Note: the PDK is modified. The flow below ran on IHP SG13G2 with a modified .lib file, in which the cells' delays, pin capacitances and power were randomly rescaled. The results are therefore not those of the original IHP SG13G2. The other PDK files (.lef, .gds, wire RC) are unchanged.

--- src/rtl/dpram_wr_ctrl.sv ---
// dpram_wr_ctrl: producer half of the two-port RAM write/read pair.
// Writes frames of DEPTH words at addresses 0..DEPTH-1 on RAM port A
// (data = frame seed + address, modulo 2^DATA_W). After each frame it
// pulses frame_done, then waits until the reader acknowledges with rd_done.
//
// Handshake: start is a level-sensitive enable. It is sampled only in IDLE,
// and again on the cycle that rd_done is accepted. A frame that has begun
// always runs to completion. rd_done is a single-cycle pulse that counts
// only while the controller sits in WAIT_ACK; at any other time it is
// dropped and never remembered. Each accepted rd_done advances the seed and
// frame_cnt exactly once.
module dpram_wr_ctrl #(
  parameter int ADDR_W     = 5,
  parameter int DATA_W     = 8,
  parameter int DEPTH      = 32,
  parameter int DATA_START = 0
) (
  input  logic              sys_clk,
  input  logic              sys_rst,
  input  logic              start,
  input  logic              rd_done,
  output logic              ram_wr_en,
  output logic [ADDR_W-1:0] ram_wr_addr,
  output logic [DATA_W-1:0] ram_wr_data,
  output logic              frame_done,
  output logic              busy,
  output logic [7:0]        frame_cnt,
  output logic [1:0]        dbg_state
);

  localparam logic [ADDR_W-1:0] LAST_ADDR = ADDR_W'(DEPTH - 1);
  localparam logic [DATA_W-1:0] SEED_INIT = DATA_W'(DATA_START);

  typedef enum logic [1:0] {
    IDLE     = 2'd0,
    WRITE    = 2'd1,
    WAIT_ACK = 2'd2
  } state_t;

  state_t            state;
  state_t            state_nxt;
  logic [DATA_W-1:0] seed;
  logic [DATA_W-1:0] seed_nxt;
  logic [ADDR_W-1:0] addr_nxt;
  logic [DATA_W-1:0] data_nxt;
  logic              last_word;
  logic              ack;

  // While in WRITE, ram_wr_addr holds the address being written this cycle,
  // so it doubles as the word counter for the frame.
  assign last_word = (state == WRITE) && (ram_wr_addr == LAST_ADDR);
  assign ack       = (state == WAIT_ACK) && rd_done;
  assign dbg_state = state;

  // Next-state, next-address and next-seed decode.
  always_comb begin
    state_nxt = state;
    addr_nxt  = '0;
    seed_nxt  = seed;
    case (state)
      IDLE: begin
        if (start) begin
          state_nxt = WRITE;
        end
      end
      WRITE: begin
        if (last_word) begin
          state_nxt = WAIT_ACK;
        end else begin
          addr_nxt = ram_wr_addr + 1'b1;
        end
      end
      WAIT_ACK: begin
        if (rd_done) begin
          seed_nxt  = seed + 1'b1;
          state_nxt = start ? WRITE : IDLE;
        end
      end
      default: begin
        state_nxt = IDLE;
      end
    endcase
  end

  // Write data for the next cycle. The seed used here is the post-ack seed,
  // so a back-to-back frame starts directly from the advanced seed. The
  // bus reads zero whenever no write is in progress.
  always_comb begin
    data_nxt = '0;
    if (state_nxt == WRITE) begin
      data_nxt = seed_nxt + DATA_W'(addr_nxt);
    end
  end

  // State, seed and every output are registered. They are all derived from
  // the next-state decode so that a write becomes visible on the same edge
  // that enters or continues WRITE.
  always_ff @(posedge sys_clk or posedge sys_rst) begin
    if (sys_rst) begin
      state       <= IDLE;
      seed        <= SEED_INIT;
      ram_wr_en   <= 1'b0;
      ram_wr_addr <= '0;
      ram_wr_data <= '0;
      frame_done  <= 1'b0;
      busy        <= 1'b0;
      frame_cnt   <= 8'd0;
    end else begin
      state       <= state_nxt;
      seed        <= seed_nxt;
      ram_wr_en   <= (state_nxt == WRITE);
      ram_wr_addr <= addr_nxt;
      ram_wr_data <= data_nxt;
      frame_done  <= last_word;
      busy        <= (state_nxt != IDLE);
      if (ack) begin
        frame_cnt <= frame_cnt + 8'd1;
      end
    end
  end

endmodule

--- config.mk ---
export PLATFORM = ihp-sg13g2
export DESIGN_NAME = dpram_wr_ctrl
export DESIGN_NICKNAME = d
export VERILOG_FILES = /design/src/rtl/dpram_wr_ctrl.sv
export SDC_FILE = /design/constraint.sdc
export NUM_CORES = 1
export LEC_CHECK = 0
export BUFFER_PORTS_ARGS = -buffer_cell sg13g2_buf_4
export CAP_MARGIN = 10
export CORE_MARGIN = 24
export CORE_UTILIZATION = 59
export CTS_CLUSTER_DIAMETER = 100
export DETAILED_ROUTE_END_ITERATION = 7
export GPL_TIMING_DRIVEN = 0
export LIB_FILES = /design/modified/sg13g2_stdcell_typ_1p20V_25C.lib
export PLACE_DENSITY_LB_ADDON = 0.15
export SLEW_MARGIN = 30
export SYNTH_ARGS = -nofsm -noshare
export SYNTH_HDL_FRONTEND = slang
export SYNTH_SLANG_ARGS = --single-unit
--- constraint.sdc ---
create_clock -name sys_clk -period 4.7 [get_ports sys_clk]
set_input_delay 0.94 -clock sys_clk [delete_from_list [all_inputs] [get_ports sys_clk]]
set_output_delay 0.94 -clock sys_clk [all_outputs]
set_load 0.1 [all_outputs]
--- ihp-sg13g2_excerpts/config.mk ---
# Some lines of ihp-sg13g2/config.mk
# A value set with ?= is a default, which the design's own settings replace.
export DONT_USE_CELLS += \
sg13g2_lgcp_1 \
sg13g2_sighold \
sg13g2_slgcp_1 \
sg13g2_dfrbp_2
export CORE_MARGIN ?= 17.5
export PLACE_DENSITY ?= 0.65
export MIN_ROUTING_LAYER    ?= Metal2
export MAX_ROUTING_LAYER    ?= Metal5
--- ihp-sg13g2_excerpts/tech.lef ---
# Some lines of ihp-sg13g2/lef/sg13g2_tech.lef
LAYER Metal1
  TYPE ROUTING ;
  DIRECTION HORIZONTAL ;
  PITCH 0.42 ;
  WIDTH 0.16 ;
END Metal1
LAYER Metal2
  TYPE ROUTING ;
  DIRECTION VERTICAL ;
  PITCH 0.48 ;
  WIDTH 0.20 ;
END Metal2
LAYER Metal3
  TYPE ROUTING ;
  DIRECTION HORIZONTAL ;
  PITCH 0.42 ;
  WIDTH 0.20 ;
END Metal3
LAYER Metal4
  TYPE ROUTING ;
  DIRECTION VERTICAL ;
  PITCH 0.48 ;
  WIDTH 0.20 ;
END Metal4
LAYER Metal5
  TYPE ROUTING ;
  DIRECTION HORIZONTAL ;
  PITCH 0.42 ;
  WIDTH 0.20 ;
END Metal5
# Some lines of ihp-sg13g2/lef/sg13g2_stdcell.lef
SITE CoreSite
  CLASS CORE ;
  SIZE 0.48 BY 3.78 ;
END CoreSite
--- ihp-sg13g2_excerpts/setRC.tcl ---
# Some lines of ihp-sg13g2/setRC.tcl
# kohm/um and pF/um, for estimates until the routed wires are extracted.
set_layer_rc -layer Metal2 -resistance 2.53519E-03 -capacitance 1.69121E-04
set_layer_rc -layer Metal3 -resistance 1.54329E-03 -capacitance 1.82832E-04
set_layer_rc -layer Metal4 -resistance 6.31424E-04 -capacitance 1.66454E-04
set_layer_rc -layer Metal5 -resistance 6.84051E-04 -capacitance 8.57431E-05
set_wire_rc -signal -resistance 2.07259E-03 -capacitance 1.73072E-04
set_wire_rc -clock -resistance 2.48603E-03 -capacitance 1.44812E-04
--- ihp-sg13g2_excerpts/modified/cells.lib ---
/* modified .lib (not the original values) */
/* An excerpt, not the whole library; the values are the modified ones that the flow read. Cells:
   for some kinds of gate, the type with the most instances after synthesis of the first run. Some
   cells of the worst setup path after synthesis of the first run are included. Delay tables are
   given for some arcs of that path, cut to the rows and columns near its slews and loads. Where
   several tables fit an arc's edges, the slowest sets its delay; tables that set no delay on this
   path are left out. Further tables are examples, with their first few index points only. Other
   cells, attributes and tables are omitted. */
/* /design/modified/sg13g2_stdcell_typ_1p20V_25C.lib (modified) */
library (sg13g2_stdcell_typ_1p20V_25C) {
  delay_model : table_lookup;
  capacitive_load_unit (1,pf);
  leakage_power_unit : "1pW";
  time_unit : "1ns";
  voltage_unit : "1V";
  nom_voltage : 1.2;
  power_lut_template (POWER_7x7ds1) {
    variable_1 : input_transition_time;
    variable_2 : total_output_net_capacitance;
  }
  lu_table_template (TIMING_DELAY_7x7ds1) {
    variable_1 : input_net_transition;
    variable_2 : total_output_net_capacitance;
  }
  power_lut_template (passive_POWER_7x1ds1) {
    variable_1 : input_transition_time;
  }
  cell (sg13g2_a221oi_1) {
    area : 14.5152;
    cell_leakage_power : 179.956;
    pin (Y) {
      direction : "output";
      function : "!((A1*A2)+(B1*B2)+C1)";
      timing () {
        related_pin : "B1";
        timing_sense : negative_unate;
        timing_type : combinational;
        when : "(A1 * !A2 * B2 * !C1)";
        cell_rise (TIMING_DELAY_7x7ds1) {
          index_1 ("0.0186, 0.0966");
          index_2 ("0.001, 0.0234, 0.039");
          values ( \
            "0.126929, 0.393989, 0.576937", \
            "0.1624, 0.433514, 0.617256" \
          );
        }
      }
    }
    pin (A1) {
      direction : "input";
      capacitance : 0.00287755;
    }
    pin (A2) {
      direction : "input";
      capacitance : 0.0029124;
    }
    pin (B1) {
      direction : "input";
      capacitance : 0.00283679;
    }
    pin (B2) {
      direction : "input";
      capacitance : 0.00292997;
    }
    pin (C1) {
      direction : "input";
      capacitance : 0.00277022;
    }
  }
  cell (sg13g2_and2_1) {
    area : 9.072;
    cell_leakage_power : 155.499;
    pin (X) {
      direction : "output";
      function : "(A*B)";
      timing () {
        related_pin : "A";
        timing_sense : positive_unate;
        timing_type : combinational;
        cell_rise (TIMING_DELAY_7x7ds1) {
          index_1 ("0.0186, 0.0966");
          index_2 ("0.001, 0.0234");
          values ( \
            "0.0709383, 0.144538", \
            "0.105381, 0.180022" \
          );
        }
      }
    }
    pin (A) {
      direction : "input";
      capacitance : 0.00254256;
    }
    pin (B) {
      direction : "input";
      capacitance : 0.00253612;
    }
  }
  cell (sg13g2_buf_1) {
    area : 7.2576;
    cell_leakage_power : 115.833;
    pin (X) {
      direction : "output";
      function : "A";
    }
    pin (A) {
      direction : "input";
      capacitance : 0.00255763;
    }
  }
  cell (sg13g2_buf_2) {
    area : 9.072;
    pin (X) {
      direction : "output";
      function : "A";
      timing () {
        related_pin : "A";
        timing_sense : positive_unate;
        timing_type : combinational;
        cell_fall (TIMING_DELAY_7x7ds1) {
          index_1 ("0.0966, 0.174");
          index_2 ("0.001, 0.0468, 0.078");
          values ( \
            "0.120688, 0.198585, 0.242261", \
            "0.150266, 0.230525, 0.274391" \
          );
        }
      }
    }
    pin (A) {
      direction : "input";
      capacitance : 0.00295976;
    }
  }
  cell (sg13g2_dfrbpq_1) {
    area : 48.9888;
    cell_leakage_power : 520.726;
    pin (Q) {
      direction : "output";
      function : "IQ";
      timing () {
        related_pin : "CLK";
        timing_sense : non_unate;
        timing_type : rising_edge;
        cell_rise (TIMING_DELAY_7x7ds1) {
          index_1 ("0.0186, 0.0966");
          index_2 ("0.001, 0.0234, 0.039");
          values ( \
            "0.184448, 0.261436, 0.312549", \
            "0.228782, 0.306448, 0.357698" \
          );
        }
      }
    }
    pin (CLK) {
      direction : "input";
      capacitance : 0.00274198;
      internal_power () {
        rise_power (passive_POWER_7x1ds1) {
          index_1 ("0.0186, 0.0966");
          values ( \
            "0.0171225, 0.0165238" \
          );
        }
      }
    }
    pin (D) {
      direction : "input";
      capacitance : 0.00140542;
    }
    pin (RESET_B) {
      direction : "input";
      capacitance : 0.00503579;
    }
    ff (IQ,IQN) {
      clear : "RESET_B'";
      clocked_on : "CLK";
      next_state : "D";
    }
  }
  cell (sg13g2_inv_1) {
    area : 5.4432;
    cell_leakage_power : 37.8019;
    pin (Y) {
      direction : "output";
      function : "!(A)";
      timing () {
        related_pin : "A";
        timing_sense : negative_unate;
        timing_type : combinational;
        cell_rise (TIMING_DELAY_7x7ds1) {
          index_1 ("0.0186, 0.0966, 0.174");
          index_2 ("0.001, 0.0234");
          values ( \
            "0.0166574, 0.0687665", \
            "0.0322651, 0.103177", \
            "0.040062, 0.130434" \
          );
        }
      }
    }
    pin (A) {
      direction : "input";
      capacitance : 0.00349829;
    }
  }
  cell (sg13g2_mux2_1) {
    area : 18.144;
    cell_leakage_power : 209.388;
    pin (X) {
      direction : "output";
      function : "(!S*A0)+(S*A1)";
      timing () {
        related_pin : "A0";
        timing_sense : positive_unate;
        timing_type : combinational;
        cell_rise (TIMING_DELAY_7x7ds1) {
          index_1 ("0.0186, 0.0966");
          index_2 ("0.001, 0.0234, 0.039");
          values ( \
            "0.0668757, 0.126655, 0.16423", \
            "0.0969375, 0.156998, 0.194655" \
          );
        }
      }
    }
    pin (A0) {
      direction : "input";
      capacitance : 0.00347569;
    }
    pin (A1) {
      direction : "input";
      capacitance : 0.00360576;
    }
    pin (S) {
      direction : "input";
      capacitance : 0.00631289;
    }
  }
  cell (sg13g2_nand2_1) {
    area : 7.2576;
    cell_leakage_power : 78.8082;
    pin (Y) {
      direction : "output";
      function : "!(A*B)";
    }
    pin (A) {
      direction : "input";
      capacitance : 0.00282821;
    }
    pin (B) {
      direction : "input";
      capacitance : 0.00291856;
    }
  }
  cell (sg13g2_nand3b_1) {
    area : 12.7008;
    pin (Y) {
      direction : "output";
      function : "!(!A_N*B*C)";
      timing () {
        related_pin : "A_N";
        timing_sense : positive_unate;
        timing_type : combinational;
        cell_fall (TIMING_DELAY_7x7ds1) {
          index_1 ("0.0966, 0.174");
          index_2 ("0.001, 0.0234");
          values ( \
            "0.132482, 0.302134", \
            "0.156372, 0.326115" \
          );
        }
      }
    }
    pin (A_N) {
      direction : "input";
      capacitance : 0.00217811;
    }
    pin (B) {
      direction : "input";
      capacitance : 0.00291363;
    }
    pin (C) {
      direction : "input";
      capacitance : 0.00293004;
    }
  }
  cell (sg13g2_nor2_1) {
    area : 7.2576;
    cell_leakage_power : 71.3142;
    pin (Y) {
      direction : "output";
      function : "!(A+B)";
      internal_power () {
        related_pin : "B";
        rise_power (POWER_7x7ds1) {
          index_1 ("0.0186, 0.0966");
          index_2 ("0.001, 0.0234, 0.039");
          values ( \
            "0.00307025, 0.00364451, 0.00364796", \
            "0.0029556, 0.00329636, 0.00334518" \
          );
        }
      }
    }
    pin (A) {
      direction : "input";
      capacitance : 0.00307109;
    }
    pin (B) {
      direction : "input";
      capacitance : 0.00294825;
    }
  }
  cell (sg13g2_nor2_2) {
    area : 10.8864;
    pin (Y) {
      direction : "output";
      function : "!(A+B)";
      timing () {
        related_pin : "A";
        timing_sense : negative_unate;
        timing_type : combinational;
        cell_rise (TIMING_DELAY_7x7ds1) {
          index_1 ("0.0186, 0.0966");
          index_2 ("0.001, 0.0234, 0.039");
          values ( \
            "0.0476675, 0.128506, 0.183388", \
            "0.075901, 0.165647, 0.221492" \
          );
        }
      }
    }
    pin (A) {
      direction : "input";
      capacitance : 0.00586135;
    }
    pin (B) {
      direction : "input";
      capacitance : 0.00566036;
    }
  }
  cell (sg13g2_o21ai_1) {
    area : 9.072;
    cell_leakage_power : 86.1152;
    pin (Y) {
      direction : "output";
      function : "!((A1+A2)*B1)";
      timing () {
        related_pin : "A1";
        timing_sense : negative_unate;
        timing_type : combinational;
        cell_rise (TIMING_DELAY_7x7ds1) {
          index_1 ("0.0186, 0.0966");
          index_2 ("0.001, 0.0234, 0.039");
          values ( \
            "0.0507995, 0.169957, 0.251548", \
            "0.0724647, 0.194584, 0.276391" \
          );
        }
      }
    }
    pin (A1) {
      direction : "input";
      capacitance : 0.00438302;
    }
    pin (A2) {
      direction : "input";
      capacitance : 0.00434278;
    }
    pin (B1) {
      direction : "input";
      capacitance : 0.00417252;
    }
  }
  cell (sg13g2_or3_1) {
    area : 12.7008;
    cell_leakage_power : 93.8807;
    pin (X) {
      direction : "output";
      function : "(A+B+C)";
      timing () {
        related_pin : "A";
        timing_sense : positive_unate;
        timing_type : combinational;
        cell_rise (TIMING_DELAY_7x7ds1) {
          index_1 ("0.0186, 0.0966");
          index_2 ("0.001, 0.0234");
          values ( \
            "0.0600375, 0.122943", \
            "0.0980611, 0.161334" \
          );
        }
      }
    }
    pin (A) {
      direction : "input";
      capacitance : 0.00350221;
    }
    pin (B) {
      direction : "input";
      capacitance : 0.0034123;
    }
    pin (C) {
      direction : "input";
      capacitance : 0.00324416;
    }
  }
  cell (sg13g2_xnor2_1) {
    area : 14.5152;
    cell_leakage_power : 155.814;
    pin (Y) {
      direction : "output";
      function : "!(A^B)";
      timing () {
        related_pin : "B";
        timing_sense : non_unate;
        timing_type : combinational;
        cell_fall (TIMING_DELAY_7x7ds1) {
          index_1 ("0.0186, 0.0966, 0.174");
          index_2 ("0.001, 0.0234");
          values ( \
            "0.0488116, 0.160345", \
            "0.0790108, 0.203073", \
            "0.0974878, 0.239478" \
          );
        }
      }
      internal_power () {
        related_pin : "B";
        rise_power (POWER_7x7ds1) {
          index_1 ("0.0186, 0.0966");
          index_2 ("0.001, 0.0234");
          values ( \
            "0.0109774, 0.0109318", \
            "0.0105121, 0.0107297" \
          );
        }
      }
    }
    pin (A) {
      direction : "input";
      capacitance : 0.00713967;
    }
    pin (B) {
      direction : "input";
      capacitance : 0.00646215;
    }
  }
}
# results with the modified .lib
# --- Cells and area after synthesis of the first run, for the excerpt's cell types ---
synth_cell_usage:
  columns: ["cell", "n", "total_area_um2"]
  rows:
  - ["dfrbpq_1", 33, 1616.6]
  - ["nor2_1", 20, 145.2]
  - ["xnor2_1", 19, 275.8]
  - ["nand2_1", 10, 72.6]
  - ["inv_1", 10, 54.4]
  - ["and2_1", 4, 36.3]
  - ["a221oi_1", 3, 43.5]
  - ["or3_1", 3, 38.1]
  - ["o21ai_1", 3, 27.2]
  - ["buf_1", 3, 21.8]
  - ["nand3b_1", 2, 25.4]
  - ["nor2_2", 2, 21.8]
  - ["mux2_1", 1, 18.1]
  - ["buf_2", 1, 9.1]
  - ["types not in the excerpt (15)", 37, 440.8]
  - ["total", 151, 2846.7]

# --- Worst setup path after synthesis of the first run, arc by arc ---
# No wires, ideal clock.
synth_launch:
  path_type: "in2reg"
  port_arrival_ns: 0.9400
synth_path_arcs:
  columns: ["cell", "pins", "edge_in_out", "input_transition_ns", "fanout", "load_cap_pF", "cell_delay_ns", "out_arrival_ns"]
  rows:
  - ["nand3b_1", "C->Y", "rise->fall", 0.0000, 1, 0.0029, 0.0809, 1.0209]
  - ["buf_2", "A->X", "fall->fall", 0.1461, 5, 0.0277, 0.1859, 1.2068]
  - ["nor2_2", "A->Y", "fall->rise", 0.0713, 1, 0.0065, 0.0880, 1.2948]
  - ["xnor2_1", "B->Y", "rise->fall", 0.0701, 5, 0.0185, 0.1622, 1.4570]
  - ["a221oi_1", "B2->Y", "fall->rise", 0.1482, 3, 0.0118, 0.3312, 1.7882]
  - ["nor4_2", "B->Y", "rise->fall", 0.2940, 3, 0.0098, 0.1460, 1.9342]
  - ["nand3b_1", "A_N->Y", "fall->fall", 0.0987, 1, 0.0028, 0.1471, 2.0814]
  - ["a221oi_1", "B1->Y", "fall->rise", 0.0734, 1, 0.0014, 0.1566, 2.2380]
synth_capture:
  arrival_time_ns: 2.2380
  t_required_ns: 4.5260
  setup_slack_ns: 2.2881

# results with the modified .lib
==> summary.md, run 1 <==
| Metric | Value |
|---|---|
| WP buf/inv | 2 |
| Reg2reg end | ram_wr_data[6] |
| CTS H-tree lvls | 3 |
| Core area | 0.00444 mm^2 |
| I/O Buffers | 29 |
| Final setup fails | 0 |
| N_diodes | 0 |
| Fin. max-slew vios | 0 |
| Worst Path Required | between 4000 and 5000 ps |
| Worst R2R Path Depth | 8 |
| Die H | ~120 um |
| Initial Util | 0.641 |
| Largest area contributor in the netlist | dfrbpq_1 |
| Metal3 WL | between 1500 and 2000 um |
| Fin crit period | around 2500 ps |
| Num tapcells | 0 |
| Area contributors post-synth | dfrbpq_1 (57%), xnor2_1 (9.7%), nor2_1 (5.1%) |
| Post-synth top cells | dfrbpq_1 (33), nor2_1 (20), xnor2_1 (19) |
| TritonCTS Buffers | 9 |
| Area delta synth->final | 21.7% |
| Antenna violations before repair | 0 |
| Critical Path, Cell by Cell | buf_4 -> nand3b_1 -> buf_2 -> nor2_2 -> xnor2_1 -> a221oi_1 -> nor4_2 -> nand3b_1 -> a221oi_1 |
| Hold Path Sink | frame_cnt[7] |
| Fin Hold WS | 362 ps |
| Tot GR Track Use | 0.0539 |
| Seq/Total Area, Yosys | 0.568 |
| DR pass1 iterations | 4 |
| Max VDD drop | 0.00343 V |
| Hold buffers post-CTS | 0 |
| Max Used Layer | Metal4 |
| FMAX | between 300 and 400 MHz |
| Post-synth top area share | 0.568 |
| Top Ports | 30 |
| Worst slew pin tran | ~400 ps |
| Hpwl dp | around 3800 um |
| Worst Min Path Start | frame_cnt[7] |
| CTS tree | built |
| Syn. warnings | 1 |
| Reg-to-Reg Start | dbg_state[0] |
| Metal4 WL | about 46 um |
| Worst reg2reg setup slack | between 2000 and 3000 ps |
| Setup Fix Bufs, Post-CTS | 0 |
| Largest net degree at the start of global routing | 9 |
| DR vias | about 1200 |
| CP Class | in -> reg |
| Placer Congestion | approximately 0.52 |
| CP max stage delay | 450 ps |
| Critical path peak fanout | 5 |
| Top-count cell post-synth | dfrbpq_1 |
| Cells after Synth | ~150 |
| Vias in the first global route | approximately 1200 |
| WL per Instance | 24.2 um |
| Clock Skews | approximately 6.4 ps |
| Setup TNS | 0 ps |
| Yosys cell types | 29 |
| Detail Route Antenna Nets | 0 |
| Power density cells | around 370 mW/mm^2 |
| Hold path depth | 1 |
| Worst path arrival time | roughly 2700 ps |
| Top delay family on crit path | compound AO/OA/AOI/OAI gates |
| Static Leakage | just over 80 nW |
| Max Cap Viol | 0 |
| Die width | approximately 120 um |
| Drt total wl | between 4000 and 5000 um |
| Starting DRT DRC Count | 83 |
| Status | complete, no violations |
| FP Rows | 17 |
| Worst skew pair latency | roughly 310 ps |
| Number of synthesized register bits | 33 |
| Mapped cell area | approximately 0.0028 mm^2 |
| Share of cells above drive strength 1 | 0.261 |
| DRT Metal2 WL | approximately 2900 um |
| Tcrit/Tclk final | 0.537 |
| Min-delay worst type | reg -> reg |
| Clk pin slew, worst setup/hold paths | about 70 ps |
| Vias per inst | approximately 5.7 |
| Max-fanout violation count | 0 |
| Final hold violations | 0 |
| First-pass GRT wire length | 8050 um |
| Main synth FF type | dfrbpq_1 |
| Remaining global-route overflow | 0 |
| CTS Buffer Depth | 2 |
| Max-Slew Margin vs Limit | 0.840 |
| Final core occ | 0.780 |
| Die area | approximately 0.014 mm^2 |
| RSZ-0062 raised after global routing | false |
| Critical path startpoint category | primary input |
| Mean post-synth cell area | ~19 um^2 |
| Root Driver | buf_2 |
| CTS resizes | 0 |
| Worst path slowest cell | a221oi_1 |
| Crit end category | register |
| Final nets | roughly 200 |
| Syn Nets | between 150 and 200 |
| DRC | 0 |
| Clock sink count | 33 |
-- power by group --
part | switching [W] | total (W) | internal [W]
Sequential | 0.0000259 | 0.000711 | 0.000685
Combinational | 0.000259 | 0.000404 | 0.000145
Clock | 0.0000647 | 0.000161 | 0.0000962
Total | 0.000350 | 0.00128 | 0.000926
-- kinds of logic (layout without fill, tap and decap cells) --
family,after synthesis,in the layout,share of synthesized area
DFF,33,33,0.568
muxes,1,1,0.00637
AOI/OAI and AO/OA,11,11,0.0433
xor gates and xnor gates,28,28,0.143
buffers and inverters,14,66,0.0300
and+or+nand+nor,64,64,0.210
-- sequential cells by signal (all words and copies together), names as in the netlist --
signal / count
busy: 1
ram_wr_addr: 5
ram_wr_data: 8
frame_done: 1
dbg_state: 2
seed: 8
frame_cnt: 8
-- routing by layer --
metal / vias up / GRT usage
Metal5: - / 0
Metal4: 0 / 0
Metal3: 10 / 0.0777
Metal2: 522 / 0.146
Metal1: 619 / -
-- per-stage QoR --
| stage | cells | setup slack, ps | power (W) | area (um^2) |
|---|---|---|---|---|
| after detailed placement | 187 | 1890 | 0.00113 | 3320 |
| after global routing | 203 | 2110 | 0.00132 | 3460 |
| after CTS | 203 | 2210 | 0.00128 | 3460 |
| after floorplan | 151 | 2290 | 0.00101 | 2850 |
| after global placement | 180 | 2050 | 0.00112 | 3270 |
| final | 203 | 2180 | 0.00128 | 3460 |
-- cell usage in the layout (no fill, tap or decap), types with 3 or more instances in the layout --
cell type,n
nand4_1,4
buf_1,10
a221oi_1,3
xnor2_1,19
buf_4,29
and2_1,4
nand2_1,10
o21ai_1,3
or3_1,3
xor2_1,9
nand2b_1,3
nor2_1,20
inv_1,10
dfrbpq_1,33
buf_2,17
nand3_1,5
-- final cells by class --
type / count / area, um^2
Sequential cell: 33 / 1620
Multi-Input combinational cell: 104 / 1140
Fill cell: 182 / 978
Timing Repair Buffer: 36 / 472
Clock buffer: 16 / 145
Inverter: 10 / 54.4
Buffer: 4 / 30.8
-- worst max-delay path by stage --
stage,slack (ps),cells after the start,from,to
floorplan,2290,8,rd_done,ram_wr_data[6]
global placement,2050,9,rd_done,ram_wr_data[6]
detailed placement,1890,9,rd_done,ram_wr_data[6]
CTS,2210,9,rd_done,ram_wr_data[6]
global route,2110,9,rd_done,ram_wr_data[6]
finish,2180,9,rd_done,ram_wr_data[6]
No activity file was read; power rests on OpenSTA's default activity.
==> run 2: changes to the inputs <==
--- a/config.mk
+++ b/config.mk
@@ -8,7 +8,7 @@
 export BUFFER_PORTS_ARGS = -buffer_cell sg13g2_buf_4
 export CAP_MARGIN = 10
 export CORE_MARGIN = 24
-export CORE_UTILIZATION = 59
+export CORE_UTILIZATION = 49
 export CTS_CLUSTER_DIAMETER = 100
 export DETAILED_ROUTE_END_ITERATION = 7
 export GPL_TIMING_DRIVEN = 0
==> constraint.sdc (replaced) <==
create_clock -name sys_clk -period 2.05 [get_ports sys_clk]
set_input_delay 0.41 -clock sys_clk [delete_from_list [all_inputs] [get_ports sys_clk]]
set_output_delay 0.41 -clock sys_clk [all_outputs]
set_load 0.1 [all_outputs]
# results with the modified .lib
==> summary.md, run 2 (same netlist as run 1, synthesis figures left out) <==
| Metric | Value |
|---|---|
| Status | complete, no violations |
| Commonest non-fill, non-tap cell in the layout | buf_4 |
| Worst path arrival time | about 2000 ps |
| Max-Slew Margin vs Limit | 0.880 |
| Die area | 0.0154 mm^2 |
| Starting DRT DRC Count | between 70 and 80 |
| Clock sink count | 33 |
| Worst slack at placement | -105 ps |
| Fin crit period | between 1500 and 2000 ps |
| Share of cells above drive strength 1 | 0.295 |
| Area delta synth->final | 25.0% |
| # placed instances | 187 |
| Min-delay worst type | reg -> reg |
| Metal4 WL | ~62 um |
| CTS Buffer Depth | 2 |
| DR pass1 iterations | 4 |
| Remaining global-route overflow | 0 |
| Tcrit/Tclk final | 0.917 |
| Largest net degree at the start of global routing | 9 |
| Tot GR Track Use | 0.0469 |
| Top Ports | 30 |
| Detail Route Antenna Nets | 0 |
| Max Cap Viol | 0 |
| Die width | around 120 um |
| DRC | 0 |
| FMAX | between 500 and 600 MHz |
| Final WS setup | approximately 170 ps |
| Critical path startpoint category | register |
| Hpwl dp | approximately 3800 um |
| Final setup fails | 0 |
| Worst skew pair latency | 290 ps |
| CTS H-tree lvls | 3 |
| Max-fanout violation count | 0 |
| Max VDD drop | 0.00640 V |
| Core area | about 0.0054 mm^2 |
| Top Registers | frame_cnt: 8 flops, ram_wr_data: 8 flops, seed: 8 flops |
| Initial Util | 0.523 |
| CTS tree | built |
| Crit end category | register |
| Post-Layout Cell Count | about 210 |
| DR vias | around 1100 |
| Drt total wl | a little under 5000 um |
| Metal3 WL | about 2100 um |
| Placer Congestion | about 0.5 |
| Fin. max-slew vios | 0 |
| Root Driver | buf_4 |
| Clock Skews | roughly 6.4 ps |
| CP Class | reg -> reg |
| DRT Metal2 WL | 2730 um |
| N_diodes | 0 |
| Fin Hold WS | 361 ps |
| Clk pin slew, worst setup/hold paths | ~50 ps |
| Power density cells | 867 mW/mm^2 |
| Worst Path Required | between 2000 and 2500 ps |
| Num tapcells | 0 |
| Antenna violations before repair | 0 |
| Critical path peak fanout | 7 |
| Vias per inst | 5.48 |
| Most frequent cells in the layout | buf_4 (38), dfrbpq_1 (29), xnor2_1 (19), nor2_1 (19), buf_1 (12) |
| Final nets | between 200 and 250 |
| Static Leakage | 135 nW |
| WL per Instance | about 24 um |
| FP Rows | 19 |
| Setup TNS | 0 ps |
| Worst slew pin tran | 302 ps |
| Vias in the first global route | 1238 |
| Final hold violations | 0 |
| First-pass GRT wire length | 7930 um |
| I/O Buffers | 29 |
| TritonCTS Buffers | 9 |
| Die H | between 100 and 150 um |
## run 2: cell types whose count changed in the layout (fill, tap and decap cells not counted)
cell	previous run	this run
nand2_2	0	1
buf_4	29	38
nor2_2	2	3
buf_1	10	12
dfrbpq_2	0	4
nand2_1	10	9
buf_2	17	10
dfrbpq_1	33	29
nor2_1	20	19
## run 2: cell type report
type                    count  area (um^2)
fillers                   264         1890
inverters                  10         54.4
repair buffers             40          504
plain buffers               4         30.8
multi-input cells         104         1150
clock buffers              16          194
flip-flops and latches     33         1620
## run 2: critical path, cell delays in order, from the launching register on
cell	delay, ps
dfrbpq_2	270
nand2b_2	250
o21ai_1	140
nand4_1	230
a221oi_1	240
buf_2	180
nor4_2	80
nand3b_1	160
a221oi_1	170
## run 2: report_power, final
part	switching, W	total (W)	internal, W
Sequential	0.0000583	0.00165	0.00159
Combinational	0.000610	0.000951	0.000340
Clock	0.000159	0.000489	0.000330
Total	0.000828	0.00309	0.00226
## run 2: metrics by stage
| step | cell area [um^2] | util | power, W |
|---|---|---|---|
| finish | 3560 | 0.654 | 0.00309 |
| global route | 3560 | 0.654 | 0.00320 |
| floorplan | 2850 | - | 0.00233 |
| global placement | 3270 | 0.601 | 0.00258 |
| CTS | 3520 | 0.646 | 0.00309 |
| detailed placement | 3330 | 0.611 | 0.00261 |
## run 2: per-layer routing
| layer | track usage | vias up | share of wire |
|---|---|---|---|
| Metal3 | 0.0709 | 9 | 0.43 |
| Metal5 | 0 | - | 0 |
| Metal2 | 0.123 | 496 | 0.56 |
| Metal1 | - | 629 | - |
| Metal4 | 0 | 0 | 0.013 |
## run 2: path summary, 6_finish.rpt
| check | startpoint | cells after the start | endpoint | slack [ps] |
|---|---|---|---|---|
| max | dbg_state[1] | 8 | ram_wr_data[6] | 170 |
| min | frame_cnt[7] | 1 | frame_cnt[7] | 360 |
| max reg2reg | dbg_state[1] | 8 | ram_wr_data[6] | 170 |
| min reg2reg | frame_cnt[7] | 1 | frame_cnt[7] | 360 |
| max in group asynchronous | sys_rst | 5 | frame_cnt[2] | 1000 |
| min in group asynchronous | sys_rst | 4 | frame_cnt[3] | 680 |
## run 2: timing repair
item,CTS,global route
hold buffers,0,0
resized for setup,0,3
setup buffers,0,4
setup endpoints to repair,0,4
==> run 3: changes to the inputs <==
--- a/config.mk
+++ b/config.mk
@@ -8,7 +8,7 @@
 export BUFFER_PORTS_ARGS = -buffer_cell sg13g2_buf_4
 export CAP_MARGIN = 10
 export CORE_MARGIN = 24
-export CORE_UTILIZATION = 49
+export CORE_UTILIZATION = 31
 export CTS_CLUSTER_DIAMETER = 100
 export DETAILED_ROUTE_END_ITERATION = 7
 export GPL_TIMING_DRIVEN = 0
# results with the modified .lib
==> summary.md, run 3 (same netlist as run 1, synthesis figures left out) <==
| Metric | Value |
|---|---|
| Status | complete, no violations |
| Worst path slowest cell | a221oi_1 |
| Levels on crit path | 7 |
| Top Ports | 30 |
| I/O Buffers | 29 |
| Min-delay worst type | reg -> reg |
| Hpwl dp | between 4000 and 5000 um |
| Vias per inst | 5.56 |
| Most frequent cells in the layout | buf_4 (40), dfrbpq_1 (29), xnor2_1 (19), nor2_1 (19), buf_1 (18) |
| Worst path arrival time | about 2000 ps |
| Clk pin slew, worst setup/hold paths | 50 ps |
| Drt total wl | roughly 5300 um |
| Root Driver | buf_4 |
| Area of the multi-input gates | 0.00115 mm^2 |
| Initial Util | 0.329 |
| CTS Buffer Depth | 2 |
| Number of fill cells | 553 |
| Final setup fails | 0 |
| Core area | between 0.008 and 0.009 mm^2 |
| CP Class | reg -> reg |
| Reg-to-Reg Start | dbg_state[1] |
| Worst slew pin tran | approximately 340 ps |
| Setup TNS | 0 ps |
| CP max stage delay | about 400 ps |
| Die area | a little over 0.02 mm^2 |
| Power density cells | roughly 870 mW/mm^2 |
| Max-Slew Margin vs Limit | 0.865 |
| Tot GR Track Use | 0.0379 |
| Register area | about 0.0016 mm^2 |
| Critical path peak fanout | 7 |
| TritonCTS Buffers | 9 |
| Clock Skews | between 6 and 7 ps |
| Num tapcells | 0 |
| Final WS setup | between 150 and 200 ps |
| Critical path startpoint category | register |
| Worst slack at placement | -173 ps |
| # placed instances | approximately 190 |
| Worst Path Required | 2160 ps |
| First-pass GRT wire length | approximately 8200 um |
| Final nets | approximately 210 |
| FP Rows | 24 |
| DR pass1 iterations | 4 |
| Vias in the first global route | 1257 |
| Die width | roughly 140 um |
| Worst R2R Path Depth | 7 |
| CTS H-tree lvls | 3 |
| Post-Layout Cell Count | approximately 210 |
| Reg2reg end | ram_wr_data[6] |
| DRC | 0 |
| Share of cells above drive strength 1 | 0.283 |
| N_diodes | 0 |
| FMAX | around 530 MHz |
| Worst reg2reg setup slack | about 170 ps |
| Final hold violations | 0 |
| Top delay family on crit path | compound AO/OA/AOI/OAI gates |
| WP buf/inv | 0 |
| Commonest non-fill, non-tap cell in the layout | buf_4 |
| Hold buffers post-CTS | 0 |
| Crit end category | register |
| Fin. max-slew vios | 0 |
| Critical Path, Cell by Cell | nand2b_2 -> o21ai_1 -> nand4_1 -> a221oi_1 -> nor4_2 -> nand3b_1 -> a221oi_1 |
| Starting DRT DRC Count | 61 |
| Static Leakage | around 320 nW |
| Placer Congestion | 0.496 |
| Critical path endpoint | ram_wr_data[6] |
| Top Registers | frame_cnt: 8 flops, ram_wr_data: 8 flops, seed: 8 flops |
| Remaining global-route overflow | 0 |
| WL per Instance | roughly 25 um |
| Antenna violations before repair | 0 |
| Tcrit/Tclk final | 0.915 |
| Area delta synth->final | 26.6% |
| Fin crit period | approximately 1900 ps |
| DR vias | 1178 |
| Max VDD drop | between 0.01 and 0.015 V |
| Total power | between 0.003 and 0.004 W |
| CTS tree | built |
| Clock sink count | 33 |
| Worst skew pair latency | about 300 ps |
| Max Cap Viol | 0 |
| Detail Route Antenna Nets | 0 |
| CP startpoint | dbg_state[1] |
| Most frequent CP cell | a221oi_1 |
| Largest net degree at the start of global routing | 9 |
| Die H | ~140 um |
| Max-fanout violation count | 0 |
-- run 3: cell types whose count changed in the layout (fill, tap and decap cells not counted), sizes merged --
cell,change
buf,+5
-- run 3: per-stage QoR --
step           cell area [um^2]  utilization  hold WS, ps
4_1_cts                    3530        0.408          366
2_1_floorplan              2850            -          338
6_report                   3610        0.416          362
3_5_place_dp               3330        0.384          344
5_1_grt                    3610        0.416          380
3_3_place_gp               3270        0.378          344
-- run 3: per-layer routing --
layer	GRT usage	routed length [um]	up-vias
Metal1	-	-	643
Metal4	0	39	0
Metal5	0	0	-
Metal2	0.0993	2850	527
Metal3	0.0572	2410	8
-- run 3: how the worst min path moves through the flow --
stage          depth (start not counted)      endpoint          from  slack [ps]
6_report                               1  frame_cnt[1]  frame_cnt[1]         360
3_5_place_dp                           1  frame_cnt[7]  frame_cnt[7]         340
3_3_place_gp                           1  frame_cnt[7]  frame_cnt[7]         340
5_1_grt                                1  frame_cnt[1]  frame_cnt[1]         380
4_1_cts                                1  frame_cnt[1]  frame_cnt[1]         370
2_1_floorplan                          1       seed[7]       seed[7]         340
-- run 3: area by class of cell --
class                   instances  area share
plain buffers                   4      0.0101
clock buffers                  16      0.0539
inverters                      10      0.0151
multi-input cells             104       0.320
flip-flops and latches         33       0.450
repair buffers                 45       0.151
-- run 3: power breakdown --
| part | total [W] | internal (W) | switching [W] |
|---|---|---|---|
| clock | 0.000496 | 0.000330 | 0.000165 |
| combinational | 0.000974 | 0.000366 | 0.000608 |
| sequential | 0.00165 | 0.00159 | 0.0000614 |
-- run 3: repair_timing --
item | CTS | global route
setup endpoints to repair | 1 | 4
resized for setup | 2 | 3
setup buffers | 1 | 8
pin swaps | 1 | 8
